**config.mk**
```make
export PLATFORM = asap7
export DESIGN_NAME = seg7_disp_arbiter
export DESIGN_NICKNAME = d
export VERILOG_FILES = /design/src/rtl/seg7_pkg.sv /design/src/rtl/seg7_disp_arbiter_hex_dec.sv /design/src/rtl/seg7_disp_arbiter.sv
export SDC_FILE = /design/constraint.sdc
export NUM_CORES = 1
export LEC_CHECK = 0
export BUFFER_PORTS_ARGS = -buffer_cell BUFx2_ASAP7_75t_R
export CAP_MARGIN = 20
export CORE_ASPECT_RATIO = 1.75
export CORE_MARGIN = 1
export CORE_UTILIZATION = 55
export CORNER = TC
export CTS_BUF_LIST = BUFx8_ASAP7_75t_R
export DETAILED_ROUTE_END_ITERATION = 7
export PLACE_DENSITY = 0.8
export SLEW_MARGIN = 10
export SYNTH_ARGS = -nofsm -noshare
export SYNTH_HDL_FRONTEND = slang
export SYNTH_HIERARCHICAL = 1
export SYNTH_MINIMUM_KEEP_SIZE = 0
export SYNTH_SLANG_ARGS = --single-unit
export TNS_END_PERCENT = 20
```
**constraint.sdc**
```tcl
# times in ps, capacitances in fF
create_clock -name clk -period 570 [get_ports clk]
set_input_delay 28.5 -clock clk [delete_from_list [all_inputs] [get_ports clk]]
set_output_delay 28.5 -clock clk [all_outputs]
set_load 5 [all_outputs]
```
**src/rtl/seg7_pkg.sv**
```systemverilog
// Shared types, constants and hex decode table for the
// 2-digit 7-segment display arbiter.
package seg7_pkg;

  typedef enum logic [1:0] {
    S_D0   = 2'd0,
    S_BLK0 = 2'd1,
    S_D1   = 2'd2,
    S_BLK1 = 2'd3
  } scan_e;

  typedef enum logic [1:0] {
    ARB_IDLE = 2'd0,
    ARB_A    = 2'd1,
    ARB_B    = 2'd2
  } arb_e;

  localparam logic [6:0] SEG_BLANK = 7'b1111111;
  localparam logic [1:0] AN_OFF    = 2'b11;

  // Active-low segments, bit order {g,f,e,d,c,b,a}
  function automatic logic [6:0] hex_to_seg(
    input logic [3:0] d
  );
    logic [6:0] s;
    s = SEG_BLANK;
    unique case (d)
      4'h0: s = 7'b1000000;
      4'h1: s = 7'b1111001;
      4'h2: s = 7'b0100100;
      4'h3: s = 7'b0110000;
      4'h4: s = 7'b0011001;
      4'h5: s = 7'b0010010;
      4'h6: s = 7'b0000010;
      4'h7: s = 7'b1111000;
      4'h8: s = 7'b0000000;
      4'h9: s = 7'b0010000;
      4'hA: s = 7'b0001000;
      4'hB: s = 7'b0000011;
      4'hC: s = 7'b1000110;
      4'hD: s = 7'b0100001;
      4'hE: s = 7'b0000110;
      4'hF: s = 7'b0001110;
      default: s = SEG_BLANK;
    endcase
    return s;
  endfunction

endpackage

```
**src/rtl/seg7_disp_arbiter_hex_dec.sv**
```systemverilog
// Combinational hex digit to active-low 7-segment decoder.
// Ports: hex (4-bit digit in), seg (7-bit active-low out).
module seg7_hex_dec
  import seg7_pkg::*;
(
  input  logic [3:0] hex,
  output logic [6:0] seg
);

  always_comb begin
    seg = hex_to_seg(hex);
  end

endmodule

```
**src/rtl/seg7_disp_arbiter.sv**
```systemverilog
// Round-robin owner of a 2-digit muxed 7-seg display.
// Ports: clk, rst_n (sync, low), req[1:0] (B,A),
// a/b_digit0/1 (hex), gnt (one-hot owner), SEG, AN.
// Optional: SEG7_LZB_EN blanks a leading zero on digit1.
module seg7_disp_arbiter
  import seg7_pkg::*;
#(
  parameter int CLK_DIV   = 50000,
  parameter int BLANK_CYC = 2,
  parameter int HOLD_CYC  = 1000000
) (
  input  logic       clk,
  input  logic       rst_n,
  input  logic [1:0] req,
  input  logic [3:0] a_digit0,
  input  logic [3:0] a_digit1,
  input  logic [3:0] b_digit0,
  input  logic [3:0] b_digit1,
  output logic [1:0] gnt,
  output logic [6:0] SEG,
  output logic [1:0] AN
);

  localparam int DIV_W  = $clog2(CLK_DIV + BLANK_CYC + 1);
  localparam int HOLD_W = $clog2(HOLD_CYC + 1);

  localparam logic [DIV_W-1:0] DIV_MAX =
    DIV_W'(CLK_DIV - 1);
  // Unreachable when BLANK_CYC is 0 (blank states skipped)
  localparam logic [DIV_W-1:0] BLK_MAX =
    DIV_W'(BLANK_CYC - 1);
  localparam logic [HOLD_W-1:0] HOLD_MAX =
    HOLD_W'(HOLD_CYC - 1);
  localparam bit NO_BLANK = (BLANK_CYC == 0);

  arb_e              arb_q, arb_d;
  logic [1:0]        gnt_q, gnt_d;
  logic [HOLD_W-1:0] hold_q, hold_d;
  logic              prio_b_q, prio_b_d;

  scan_e             scan_q, scan_d;
  logic [DIV_W-1:0]  div_q, div_d;
  logic [3:0]        snap_q, snap_d;
  logic              snap_on_q, snap_on_d;
  logic [6:0]        seg_q, seg_d;
  logic [1:0]        an_q, an_d;

  logic [6:0]        dec_seg;
  logic              lz_blank;

  seg7_hex_dec u_dec (
    .hex (snap_q),
    .seg (dec_seg)
  );

`ifdef SEG7_LZB_EN
  assign lz_blank = (snap_q == 4'h0);
`else
  assign lz_blank = 1'b0;
`endif

  // Arbiter next state
  always_comb begin
    arb_d    = arb_q;
    prio_b_d = prio_b_q;
    hold_d   = (hold_q == HOLD_MAX) ? hold_q
                                    : hold_q + 1'b1;
    unique case (arb_q)
      ARB_IDLE: begin
        if (req == 2'b11)
          arb_d = prio_b_q ? ARB_B : ARB_A;
        else if (req[0])
          arb_d = ARB_A;
        else if (req[1])
          arb_d = ARB_B;
      end
      ARB_A: begin
        if (!req[0])
          arb_d = req[1] ? ARB_B : ARB_IDLE;
        else if (req[1] && hold_q == HOLD_MAX)
          arb_d = ARB_B;
      end
      ARB_B: begin
        if (!req[1])
          arb_d = req[0] ? ARB_A : ARB_IDLE;
        else if (req[0] && hold_q == HOLD_MAX)
          arb_d = ARB_A;
      end
      default: arb_d = ARB_IDLE;
    endcase
    if (arb_d != arb_q)
      hold_d = '0;
    // Favour the side not served most recently
    if (arb_d == ARB_A)
      prio_b_d = 1'b1;
    else if (arb_d == ARB_B)
      prio_b_d = 1'b0;
    gnt_d = {arb_d == ARB_B, arb_d == ARB_A};
  end

  // Scan sequencer and digit snapshot
  always_comb begin
    scan_d    = scan_q;
    div_d     = div_q + 1'b1;
    snap_d    = snap_q;
    snap_on_d = snap_on_q;
    unique case (scan_q)
      S_D0: begin
        if (div_q == DIV_MAX)
          scan_d = NO_BLANK ? S_D1 : S_BLK0;
      end
      S_BLK0: begin
        if (div_q == BLK_MAX)
          scan_d = S_D1;
      end
      S_D1: begin
        if (div_q == DIV_MAX)
          scan_d = NO_BLANK ? S_D0 : S_BLK1;
      end
      S_BLK1: begin
        if (div_q == BLK_MAX)
          scan_d = S_D0;
      end
      default: scan_d = S_D0;
    endcase
    if (scan_d != scan_q)
      div_d = '0;
    // Latch the owner's digit once per phase so a
    // grant change never tears a lit digit
    if (scan_d != scan_q && scan_d == S_D0) begin
      snap_d    = gnt_q[1] ? b_digit0 : a_digit0;
      snap_on_d = |gnt_q;
    end
    if (scan_d != scan_q && scan_d == S_D1) begin
      snap_d    = gnt_q[1] ? b_digit1 : a_digit1;
      snap_on_d = |gnt_q;
    end
  end

  // Pin drive, one cycle behind scan state
  always_comb begin
    an_d  = AN_OFF;
    seg_d = SEG_BLANK;
    unique case (scan_q)
      S_D0: begin
        if (snap_on_q) begin
          an_d  = 2'b10;
          seg_d = dec_seg;
        end
      end
      S_D1: begin
        if (snap_on_q && !lz_blank) begin
          an_d  = 2'b01;
          seg_d = dec_seg;
        end
      end
      default: begin
        an_d  = AN_OFF;
        seg_d = SEG_BLANK;
      end
    endcase
  end

  always_ff @(posedge clk) begin
    if (!rst_n) begin
      arb_q     <= ARB_IDLE;
      gnt_q     <= 2'b00;
      hold_q    <= '0;
      prio_b_q  <= 1'b0;
      scan_q    <= S_D0;
      div_q     <= '0;
      snap_q    <= 4'h0;
      snap_on_q <= 1'b0;
      seg_q     <= SEG_BLANK;
      an_q      <= AN_OFF;
    end else begin
      arb_q     <= arb_d;
      gnt_q     <= gnt_d;
      hold_q    <= hold_d;
      prio_b_q  <= prio_b_d;
      scan_q    <= scan_d;
      div_q     <= div_d;
      snap_q    <= snap_d;
      snap_on_q <= snap_on_d;
      seg_q     <= seg_d;
      an_q      <= an_d;
    end
  end

  assign gnt = gnt_q;
  assign SEG = seg_q;
  assign AN  = an_q;

endmodule

```
* Word level (Yosys, flattened, before mapping)
Memory sizes are Yosys's and may differ from the RTL's. A register that Yosys moved wholly into a read port is not among the register bits. Cells that the tools add are included.
Storage, ports and cells: input port bits 20, bits in read-only memories 112, memories 1, flip-flop bits (word level) 50, output and inout bits 11, logic and storage cells 69
Cells by class: reductions and logical operators 15, bitwise operators 1, add/subtract/negate cells 2, eq/ne operators 14, muxes and demuxes 27
Memories:
- (no name shown) | words 16, bits a word 7, read ports 1, clocked after memory_dff 1, write ports 0, RTL line seg7_pkg.sv:27 | unique case (d)
Operators with widths (count):
- 2-bit 2-to-1 mux | 14
- 20-bit by 1-bit adder with 20-bit output (second input constant) | 1
- 20-bit equality test (second input constant) | 1
- 16-bit by 1-bit adder with 16-bit output (second input constant) | 1
- 16-bit by 1-bit equality test with 1-bit output (second input constant) | 1
- 16-bit equality test (second input constant) | 1
- 4-bit 2-to-1 mux | 4
- 2-bit equality test (second input constant) | 6
- 2-bit case mux with 4 select lines | 1
- 2-bit OR reduction | 4
- 2-bit by 1-bit equality test with 1-bit output (second input constant) | 3
- 2-bit logical NOT | 3
- 1-bit 2-to-1 mux | 6
- 2-bit case mux with 3 select lines | 1
- 1-bit logical AND | 4
- 2-bit != test | 2
- 2-bit case mux with 2 select lines | 1
- 2-bit nonzero test | 2
- 3-bit AND reduction | 1
- 1-bit logical NOT | 1
- 1-bit inverter | 1

* Logic depth before layout (Yosys ltp)
Gate-level depths: netlist (run 1).
depth after elaboration 8, gate-level depth with buffers 8, depth with buffers taken out 6

* By module
The synthesis (run 1) kept the hierarchy.
By module, submodules not included:
- seg7_disp_arbiter | times used 1, area each 38.054 sq um, seq. area each 16.038 sq um, cells an instance 295
- seg7_hex_dec | times used 1, area each 3.149 sq um, seq. area each 0.000 sq um, cells an instance 32

* Worst setup path before layout (run 1)
OpenSTA, ideal clock, no wires.
kind register -> register, start register hold_q[0], end register hold_q[18], required time 552.7 ps, cell stages (with the launch flop) 7, path slack 224.4 ps, library setup time 17.3 ps, path buffers 0, period minus slack after synthesis 345.6 ps, arrival 328.3 ps, cell sequence DFFHQNx1 OR4x2 OR4x1 OR4x1 OR4x1 XOR2x2 AND2x2
Between the ends: cells in the longest elaborated chain, start to end 7, elaborated cells on any way between the ends 11, classes of those cells 1 x add/sub; 2 x eq/ne; 5 x mux; 3 x reduce/logical
RTL lines:
- start, declared | RTL line seg7_disp_arbiter.sv:38 | logic [HOLD_W-1:0] hold_q, hold_d;
- start signal, assigned | RTL line seg7_disp_arbiter.sv:179 | hold_q <= hold_d;
- 20-bit equality test | RTL line seg7_disp_arbiter.sv:66, seg7_disp_arbiter.sv:80, seg7_disp_arbiter.sv:86
- 1-bit logical AND (on tied branches) | RTL line seg7_disp_arbiter.sv:86, seg7_disp_arbiter.sv:80
- 2-bit 2-to-1 mux (on tied branches) | RTL line seg7_disp_arbiter.sv:86, seg7_disp_arbiter.sv:80
- 2-bit 2-to-1 mux (on tied branches) | RTL line seg7_disp_arbiter.sv:84, seg7_disp_arbiter.sv:78
- 2-bit case mux with 3 select lines | RTL line seg7_disp_arbiter.sv:68 | unique case (arb_q)
- 2-bit != test | RTL line seg7_disp_arbiter.sv:91 | if (arb_d != arb_q)
- 2-bit OR reduction (no line)
Several ways; a longest one is shown, not always the timed one. A chain may end at the register's enable or synchronous reset.

* Worst setup path after layout (run 1)
Same ends and word-level chain as after synthesis.

==> metrics.sh, run 1 <==
GRT_USE_TOTAL_PCT=7.47
LEAKAGEPOWER_nW=43.3
FP.DIEH_UM=13.4
CRITICAL_PATH_CLASS='reg -> reg'
CTS.HOLD.BUFFERS_ADDED=0
YS_TOP_CELLS_BY_AREA='DFFHQNx1 39%, AND3x1 6.2%, NAND2x1 6.2%'
DRT.ANTENNA.VIOLATING_NETS=0
DP_SLACK_PS=207
GP_CONGESTION=0.525
DRT-INITIAL-DRC-COUNT=51
MAPPEDNETLISTAREA_UM2=41.2
NETS=372
POST_CTS.REPAIR.SETUP_BUFFERS=0
POWER_FRAC_SEQ_PCT=56.2
FRACTION_OF_LAYOUT_INSTANCES_USING_A_DRIVE_STRENGTH_ABOVE_1_PCT=34.8
TIMING.CRITICAL_PATH.MODE_CELL='OR4x1'
MAX_FREQ_GHz=2.77
CLKPWRFRAC_PCT=35.2
CTS.PATH.MAX_BUFFERS=2
RSZ0062_AT_GRT='false'
WIRE_LENGTH_OF_THE_FIRST_GLOBAL_ROUTING_PASS_UM=1100
FINAL.SETUP.TNS_PS=0
INITIAL_UTILIZATION_PCT=56.1
ROW_COUNT=42
CP_MAX_FO=8
VIAS=2752
CRITICAL_PATH.TOP_DELAY_FAMILY='simple AND/OR/NAND/NOR gates'
SYNTH_TOP_FLOP_CELL='DFFHQNx1'
MAXSLEWHEADROOM_PCT=62.0
POST-ROUTE-CELL-AREA_UM2=46.0
CTS_REPAIR_RESIZE_COUNT=0
COMB_POWER_SHARE_PCT=8.6
YOSYS_REGISTER_BITS=55
VDD_IR_DROP_MAX_uV=1820
CTS.SINKS=55
LAYOUT_SETUP_WS_PS=209
PLACE_HPWL_UM=497
CLKLATENCYLATEPIN_PS=51
CRIT_CHAIN='OR4x2, OR4x1, OR4x1, OR4x1, XOR2x2, AND2x2'
DRT-PASS1-ITER-COUNT=3
ASYNC_RESET_FF_SHARE_PCT=0
SYN2LAYOUT_AREA_GROWTH_PCT=11.7
DRT-TOTAL-WL_UM=650
GRT_OVERFLOW_TOTAL=0
TIMING.MAX_CAP.VIOLATIONS=0
NUMBER_OF_STANDARD_CELLS_IN_THE_LAYOUT_TAPS_IN_AND_FILLERS_OUT=437
DP.CELLS=429
SLOWEST_STAGE_DELAY_ON_CRITICAL_PATH_PS=73
IO_PINS=31
GRT_START_MAX_NET_PINS=21
DRT_DRC_VIOLATIONS_LEFT=0
CORE_AREA_UM2=73.5
WORST_HOLD_PATH_TYPE='in -> reg'
FINAL_REPORT_SETUP_VIOLATION_COUNT=0
YOSYSUNIQUECELLTYPES=35
FINISH.UTILIZATION_PCT=62.7
PORT-BUFFER-COUNT=30
CRITICAL-PATH-SLOWEST-CELL='DFFHQNx1'
CRITICAL_PATH.STARTPOINT_TYPE='flop'
VIAS_PER_CELL=6.30
ANTENNA_CELLS=0
SEQUENTIAL_FRACTION_OF_THE_SYNTHESIS_AREA_PCT=38.9
REPORT.POWER.TOTAL_mW=0.210
CTS-HTREE-LEVELS=2
CTS.CLK_SLEW.WORST_PATHS_PS=20
WIRE_PER_INST_UM=1.49
FIN_CRIT_SH_PCT=63.4
FINAL.HOLD.WORST_SLACK_PS=12.9
YOSYS.AREA.TOP_TYPE_SHARE_PCT=38.9
RUN_STATUS='completed'
NUMCTSBUFFERS=5
POWER_DENSITY_nW_PER_UM2=4560
SYN-MEAN-INSTANCE-AREA_UM2=0.126
MAX_SLEW.WORST_PIN.SLEW_PS=122
FP.DIEW_UM=8.54
POST-SYNTH-TOP-AREA-CELL='DFFHQNx1'
CP.ARRIVAL_PS=401
GRT_PASS1_VIAS=2671
FINALMAXSLEWVIOLATIONS=0
CLOCK_TREE.ROOT_CELL='BUFx8'
DESIGN.DIE.AREA_UM2=115
POWER.SHARE.SWITCHING_PCT=24.6
SYNTH-WARNING-COUNT=33
CRITPATHCAPTURETYPE='flop'
WORSTPATHREQUIRED_PS=609
CTS_TREE='built'
PLACE_AREA_UM2=44.9
LAYOUT_MIN_CYCLE_TIME_PS=361
SYN_INST=327
FINAL.SETUP_SKEW_PS=3.77
SYN_NETS=347
TIMING.FINAL.HOLD_VIOLATIONS=0
P_SW_mW=0.0516
CRITICAL_PATH.N_BUFFERS_INVERTERS=0
INTPOWER_mW=0.158
per-layer routing:
layer  track usage [%]  wire, um
M2                12.7       219
M3                18.1       374
M4                1.89        23
M5                2.98        33
M6                   0         0
M7                   0         0
power by group through the flow:
| stage | Combinational [mW] | Clock (mW) | Sequential (mW) |
|---|---|---|---|
| after CTS | 0.0181 | 0.0746 | 0.118 |
| after global placement | 0.0179 | 0 | 0.123 |
| final | 0.0181 | 0.0738 | 0.118 |
| after global routing | 0.0190 | 0.0782 | 0.118 |
| after detailed placement | 0.0181 | 0 | 0.123 |
| after floorplan | 0.0155 | 0 | 0.122 |
worst register-to-register path, stage by stage, from the launching register on:
cell and delay (ps):
DFFHQNx1 73, OR4x2 64, OR4x1 54, OR4x1 57, OR4x1 48, XOR2x2 36, AND2x2 19
layout by cell type (no fill, tap or decap), types with 2 or more instances in the layout:
cell type	n
AND3x1	29
OR3x1	14
AND4x1	8
XNOR2x2	2
AO21x1	22
OA211x2	9
BUFx2	30
NAND2x1	29
AND2x4	2
OA21x2	8
AO32x1	3
OR2x2	22
XOR2x2	8
NOR2x1	7
OR4x1	8
OR5x1	5
BUFx8	5
AND5x1	3
AND2x2	27
DFFHQNx1	55
OAI21x1	9
AO221x1	2
OAI22x1	2
AO22x1	2
INVx1	30
area by class of cell:
type / count / area (um^2)
clock buffer: 5 / 0.875
clock inverter: 3 / 0.292
fill: 392 / 27.4
inverter: 32 / 1.46
multi-input combinational: 228 / 22.7
sequential: 55 / 16.0
tap: 84 / 2.45
timing repair buffer: 30 / 2.19
Yosys cell counts, drive strengths merged (9+ instances only):
cell,number
DFFHQN,55
INV,32
AND2,29
AND3,29
NAND2,29
AO21,23
OR2,22
OR3,14
BUF,12
OA211,9
OAI21,9
OR4,9
flip-flops by register name, summed over array words and instances (netlist names), 2 cells and up:
name,count
hold_q,20
div_q,16
SEG,7
snap_q,4
AN,2
arb_q,2
scan_q,2
path summary, 6_finish.rpt:
kind,startpoint,to,slack [ps],cells past startpoint
worst max-delay path,hold_q[0],hold_q[18],209,6
worst min-delay path,req[1],prio_b_q,13,3
worst max register to register,hold_q[0],hold_q[18],209,6
worst min register to register,div_q[11],div_q[11],69,2
logic make-up after synthesis:
family                   count (synthesis)  synth area share [%]
buffers and inverters                   44                  5.87
flip-flops                              55                  38.9
AO/OA/AOI/OAI                           60                  15.8
XOR/XNOR                                11                  4.32
AND/OR/NAND/NOR                        156                  34.8
adder cells (fa/ha/maj)                  1                 0.318
(Power assumes the default switching activity.)
==> run 2, diff against run 1 <==
--- a/config.mk
+++ b/config.mk
@@ -13,7 +13,7 @@
 export CORNER = TC
 export CTS_BUF_LIST = BUFx8_ASAP7_75t_R
 export DETAILED_ROUTE_END_ITERATION = 7
-export PLACE_DENSITY = 0.8
+export PLACE_DENSITY = 0.83
 export SLEW_MARGIN = 10
 export SYNTH_ARGS = -nofsm -noshare
 export SYNTH_HDL_FRONTEND = slang
==> constraint.sdc (replaced) <==
# times in ps, capacitances in fF
create_clock -name clk -period 290 [get_ports clk]
set_input_delay 14.5 -clock clk [delete_from_list [all_inputs] [get_ports clk]]
set_output_delay 14.5 -clock clk [all_outputs]
set_load 5 [all_outputs]
==> run 2 against run 1 <==
Compared with the run above:
- the flow now finishes with violations (negative setup slack)
- critical path depth unchanged
- non-clock buffer count increased by 48
- sequential share of layout area fell by 2.9 points
- sequential cell count is the same
- die area stayed put
- clock-buffer cell count unchanged
- final area increased by 9.0%
- setup slack worse by 220 ps
==> metrics.sh, run 2 (same netlist as run 1, synthesis figures left out) <==
CRITICAL-PATH-SLOWEST-CELL='DFFHQNx1'
SEQCELLAREA_UM2=16.0
REGISTER_NAME_WITH_THE_MOST_FLOPS='hold_q'
DRT_DRC_VIOLATIONS_LEFT=0
CTS.CLK_SLEW.WORST_PATHS_PS=19
CP.ARRIVAL_PS=346
WORST_HOLD_PATH_TYPE='in -> reg'
ROW_COUNT=42
DESIGN.DIE.AREA_UM2=115
MAX_SLEW.WORST_PIN.SLEW_PS=79.4
FINAL_REPORT_SETUP_VIOLATION_COUNT=16
MAXSLEWHEADROOM_PCT=75.2
PORT-BUFFER-COUNT=30
POWER_DENSITY_nW_PER_UM2=8100
WIRE_LENGTH_OF_THE_FIRST_GLOBAL_ROUTING_PASS_UM=1190
FRACTION_OF_LAYOUT_INSTANCES_USING_A_DRIVE_STRENGTH_ABOVE_1_PCT=42.5
SYN2LAYOUT_AREA_GROWTH_PCT=21.8
CLKLATENCYLATEPIN_PS=50
TIMING.FINAL.HOLD_VIOLATIONS=0
WORSTPATHREQUIRED_PS=330
CTS.SINKS=55
DP_SLACK_PS=-33.4
FINAL.HOLD.WORST_SLACK_PS=9.44
FINAL.SETUP_SKEW_PS=3.01
DRT-INITIAL-DRC-COUNT=57
R2R_SLACK_PS=-16
SLOWEST_STAGE_DELAY_ON_CRITICAL_PATH_PS=55
GRT_PASS1_VIAS=3039
WIRE_PER_INST_UM=1.45
LAYOUT_SETUP_WS_PS=-16.0
TIMING.CRITICAL_PATH.MODE_CELL='OR4x1'
CRITICAL_PATH_CLASS='reg -> reg'
RSZ0062_AT_GRT='true'
IO_PINS=31
CRITICAL_PATH.STARTPOINT_TYPE='flop'
MULTI_INPUT_COMB_AREA_UM2=22.8
CLOCK_TREE.ROOT_CELL='BUFx8'
DRT.ANTENNA.VIOLATING_NETS=0
RUN_STATUS='finished, violations left'
LAYOUT_MIN_CYCLE_TIME_PS=306
FP.DIEH_UM=13.4
FIN_CRIT_SH_PCT=106
CORE_AREA_UM2=73.5
LAYOUT_COMMON_CELLS='55 x DFFHQNx1, 44 x BUFx3, 32 x BUFx2, 31 x INVx1, 29 x NAND2x1'
WIRELENGTH_M2_UM=218
TIMING.MAX_CAP.VIOLATIONS=0
GP_CONGESTION=0.508
INITIAL_UTILIZATION_PCT=56.1
PLACE_HPWL_UM=541
LEAKAGEPOWER_nW=52.5
MAX_FREQ_GHz=3.27
CRIT_CHAIN='OR4x2, OR4x1, OR4x1, OR4x1, XOR2x2, AND2x2'
DR_WL_M4_UM=30
CTS_TREE='built'
GRT_USE_TOTAL_PCT=8.07
ANTENNA_CELLS=0
LARGEST_REG_FLOPS=20
FP.DIEW_UM=8.54
CRITPATHCAPTURETYPE='flop'
FINAL.FILL_COUNT=375
NETS=420
CTS-HTREE-LEVELS=2
DRT-TOTAL-WL_UM=703
VDD_IR_DROP_MAX_uV=3000
VIOLATIONS_IN_THE_FINAL_REPORTS='negative setup slack'
CRITICAL_PATH.TOP_DELAY_FAMILY='simple AND/OR/NAND/NOR gates'
DRT-PASS1-ITER-COUNT=4
NUMCTSBUFFERS=5
GRT_START_MAX_NET_PINS=20
VIAS_PER_CELL=6.18
VIAS=2990
CRITICAL_PATH.N_BUFFERS_INVERTERS=0
FINALMAXSLEWVIOLATIONS=0
CTS.PATH.MAX_BUFFERS=2
GRT_OVERFLOW_TOTAL=0
FINAL_COMMON_CELL='DFFHQNx1'
M3_WIRELENGTH_UM=412
CP_MAX_FO=5
==> run 2: cell count changes in the layout (fill, tap and decap cells not counted), sizes merged <==
| cell | change |
|---|---|
| BUF | +48 |
| INV | -1 |
==> run 2: metrics by stage <==
stage	setup TNS (ps)	std cells	total power, mW	instance area [um^2]	utilization, %
after global placement	-96.7	470	0.281	48.6	66.1
after CTS	-82.3	483	0.407	50.1	68.2
final	-92.0	484	0.406	50.2	68.3
after detailed placement	-158	470	0.282	48.6	66.1
after floorplan	-527	327	0.270	41.2	-
after global routing	-217	484	0.416	50.2	68.3
==> run 2: worst paths after layout <==
path	from	to	depth (start not counted)
setup / recovery	hold_q[0]	hold_q[18]	6
setup reg to reg	hold_q[0]	hold_q[18]	6
hold reg to reg	scan_q[0]	scan_q[0]	2
hold / removal	req[0]	arb_q[1]	3
==> run 2: worst reg2reg max path, stage delays in order (launching register included) <==
cell      delay (ps)
DFFHQNx1          55
OR4x2             49
OR4x1             44
OR4x1             50
OR4x1             44
XOR2x2            35
AND2x2            19
==> run 2: where the power goes <==
part | leakage, nW | switching (mW) | internal (mW)
Combinational | 39.2 | 0.0202 | 0.0242
Sequential | 12.0 | 0.00260 | 0.227
Clock | 1.30 | 0.0705 | 0.0613
==> run 2: final cells by class <==
type / count / area share (%)
inverters: 32 / 2.91
flip-flops and latches: 55 / 32.0
clock inverters: 2 / 0.232
clock buffers: 5 / 1.74
well taps: 84 / 4.88
multi-input cells: 228 / 45.4
repair buffers: 78 / 12.9
==> run 2: timing repair <==
item,in CTS,in global routing
hold buffers,2,0
setup endpoints to repair,35,24
resized for setup,1,0
hold endpoints to repair,3,0
pin swaps,6,12
setup buffers,4,1
==> run 2: metal layers <==
layer  global-route usage [%]  vias up  part of all wire (%)
M6                          0        0                     0
M7                          0        -                     0
M1                          -     1267                     -
M5                       3.46        0                   5.8
M2                       13.1     1576                    31
M4                       1.96       39                   4.3
M3                       19.9      108                    59
==> run 3, diff against run 2 <==
--- a/config.mk
+++ b/config.mk
@@ -6,14 +6,16 @@
 export NUM_CORES = 1
 export LEC_CHECK = 0
 export BUFFER_PORTS_ARGS = -buffer_cell BUFx2_ASAP7_75t_R
-export CAP_MARGIN = 20
+export CAP_MARGIN = 25
+export CELL_PAD_IN_SITES_DETAIL_PLACEMENT = 1
+export CELL_PAD_IN_SITES_GLOBAL_PLACEMENT = 2
 export CORE_ASPECT_RATIO = 1.75
 export CORE_MARGIN = 1
-export CORE_UTILIZATION = 55
+export CORE_UTILIZATION = 36
 export CORNER = TC
 export CTS_BUF_LIST = BUFx8_ASAP7_75t_R
 export DETAILED_ROUTE_END_ITERATION = 7
-export PLACE_DENSITY = 0.83
+export PLACE_DENSITY = 0.82
 export SLEW_MARGIN = 10
 export SYNTH_ARGS = -nofsm -noshare
 export SYNTH_HDL_FRONTEND = slang
==> run 3 against run 2 <==
Compared with the run above:
- the flow still finishes with violations (negative setup slack)
- combinational power increased by 5.4%
- cell count is 6.0% higher
- sequential cell count stayed put
- setup slack got worse by 4.1 ps
- non-clock buffer count rose by 8
- hold slack better by 0.82 ps
- sequential power about the same
- largest cell class unchanged
==> metrics.sh, run 3 (same netlist as run 1, synthesis figures left out) <==
FP.DIEW_UM=10.1
CRITICAL-PATH-SLOWEST-CELL='DFFHQNx1'
SLOWEST_STAGE_DELAY_ON_CRITICAL_PATH_PS=56
CLKLATENCYLATEPIN_PS=50
WIRE_LENGTH_OF_THE_FIRST_GLOBAL_ROUTING_PASS_UM=1350
CTS_TREE='built'
ANTENNA_CELLS=0
DRT-PASS1-ITER-COUNT=3
LARGEST_REG_FLOPS=20
WIRE_PER_INST_UM=1.55
TIMING.MAX_CAP.VIOLATIONS=0
REG2REG_TO='hold_q[17]'
CTS.CLK_SLEW.WORST_PATHS_PS=18
MIN-DELAY-START='req[0]'
GRT_START_MAX_NET_PINS=17
MAXSLEWHEADROOM_PCT=74.7
POWER_DENSITY_nW_PER_UM2=7990
CRIT_CHAIN='OR4x2, OR4x1, OR4x1, BUFx3, OR3x1, NAND2x1, AND3x1'
CP.ARRIVAL_PS=348
CORE_AREA_UM2=113
CRITICAL_PATH_CLASS='reg -> reg'
DRT_DRC_VIOLATIONS_LEFT=0
LEAKAGEPOWER_nW=53.9
DESIGN.DIE.AREA_UM2=163
DP_SLACK_PS=-38.9
FRACTION_OF_LAYOUT_INSTANCES_USING_A_DRIVE_STRENGTH_ABOVE_1_PCT=43.8
LAYOUT_MIN_CYCLE_TIME_PS=310
GRT_PASS1_VIAS=3168
VDD_IR_DROP_MAX_uV=3110
INITIAL_UTILIZATION_PCT=36.5
GRT_OVERFLOW_TOTAL=0
FP.DIEH_UM=16.2
DRT-INITIAL-DRC-COUNT=33
WORSTSETUPPATHDEPTH=7
WORSTPATHREQUIRED_PS=328
PORT-BUFFER-COUNT=30
CTS-HTREE-LEVELS=2
FINISH.UTILIZATION_PCT=45.6
CRITICAL_PATH.N_BUFFERS_INVERTERS=1
LAYOUT_SETUP_WS_PS=-20.2
HOLD_PATH_DEPTH=3
CTS.PATH.MAX_BUFFERS=2
TIMING.FINAL.HOLD_VIOLATIONS=0
FIN_CRIT_SH_PCT=107
REGISTER_NAME_WITH_THE_MOST_FLOPS='hold_q'
WORST_HOLD_PATH_TYPE='in -> reg'
FINAL_COMMON_CELL='DFFHQNx1'
RUN_STATUS='finished, violations left'
CRITICAL_PATH.TOP_DELAY_FAMILY='simple AND/OR/NAND/NOR gates'
CP_MAX_FO=4
R2R_STARTPOINT='hold_q[2]'
CRITPATHCAPTURETYPE='flop'
RSZ0062_AT_GRT='true'
PLACE_HPWL_UM=657
CLOCK_TREE.ROOT_CELL='BUFx8'
FINAL_REPORT_SETUP_VIOLATION_COUNT=10
CRITICAL_PATH.STARTPOINT_TYPE='flop'
NETS=428
FINALMAXSLEWVIOLATIONS=0
NUMCTSBUFFERS=5
R2R_SLACK_PS=-20
SYN2LAYOUT_AREA_GROWTH_PCT=25.1
MAX_SLEW.WORST_PIN.SLEW_PS=81.1
CTS.SINKS=55
IO_PINS=31
FINAL.SETUP_SKEW_PS=3.29
R2R.WORST_PATH.CELLS=7
GRT_USE_TOTAL_PCT=6.41
DP.CELLS=497
NUMBER_OF_STANDARD_CELLS_IN_THE_LAYOUT_TAPS_IN_AND_FILLERS_OUT=513
ROW_COUNT=52
WORST_CASE_HOLD_PATH_END_POINT='arb_q[1]'
DRT.ANTENNA.VIOLATING_NETS=0
VIOLATIONS_IN_THE_FINAL_REPORTS='negative setup slack'
GP_CONGESTION=0.565
VIAS_PER_CELL=5.81
DRT-TOTAL-WL_UM=793
LAYOUT_COMMON_CELLS='55 x DFFHQNx1, 52 x BUFx3, 32 x BUFx2, 31 x INVx1, 29 x NAND2x1'
VIAS=2978
MAX_FREQ_GHz=3.22
TIMING.CRITICAL_PATH.MODE_CELL='OR4x1'
## run 3: changes by cell type in the layout (fill, tap and decap cells not counted), sizes merged
| cell | delta |
|---|---|
| INV | +1 |
| BUF | +8 |
## run 3: metal layers
metal / global-route usage (%) / share of wire, % / routed length (um) / up-vias
M5: 2.64 / 5.0 / 40 / 0
M6: 0 / 0 / 0 / 0
M3: 16.0 / 60 / 478 / 67
M2: 10.3 / 31 / 248 / 1598
M1: - / - / - / 1285
M7: 0 / 0 / 0 / -
M4: 1.49 / 3.3 / 26 / 28
## run 3: timing repair
item / 4_1_cts / 5_1_grt
endpoints found under the setup margin: 33 / 28
gates resized for setup: 1 / 0
hold buffers: 2 / 0
endpoints found under the hold margin: 3 / 0
pin swaps: 10 / 9
setup buffers: 5 / 1
cloned: 0 / 0
## run 3: worst min-delay path: stages
cell,delay (ps)
BUFx2,20
AO221x1,28
NOR2x1,10
## run 3: how the worst max path moves through the flow
stage	startpoint	endpoint	slack [ps]
3_5_place_dp	hold_q[2]	hold_q[17]	-39
2_1_floorplan	hold_q[0]	hold_q[18]	-54
4_1_cts	hold_q[2]	hold_q[18]	-25
5_1_grt	hold_q[0]	hold_q[17]	-30
6_report	hold_q[2]	hold_q[17]	-20
3_3_place_gp	hold_q[2]	hold_q[17]	-35
## run 3: cell type report
type,instances,area (um^2)
fill,778,61.4
multi-input combinational,228,22.8
sequential,55,16.0
timing repair buffer,86,7.17
tap,104,3.03
inverter,32,1.46
clock buffer,5,0.875
clock inverter,3,0.190
## run 3: power breakdown
group	switching [mW]	internal (mW)	leakage (nW)
clock network	0.0730	0.0624	1.37
registers	0.00213	0.227	12.0
logic	0.0214	0.0254	40.5
total	0.0965	0.315	53.9
## run 3: per-stage QoR
stage	instance area, um^2	TNS (ps)	power, mW	hold WS [ps]
CTS	51.4	-88.3	0.416	8.58
floorplan	41.2	-527	0.270	29.3
detailed placement	49.8	-279	0.285	53.7
finish	51.5	-86.1	0.412	10.3
global placement	49.8	-214	0.284	53.2
global route	51.5	-200	0.423	7.80
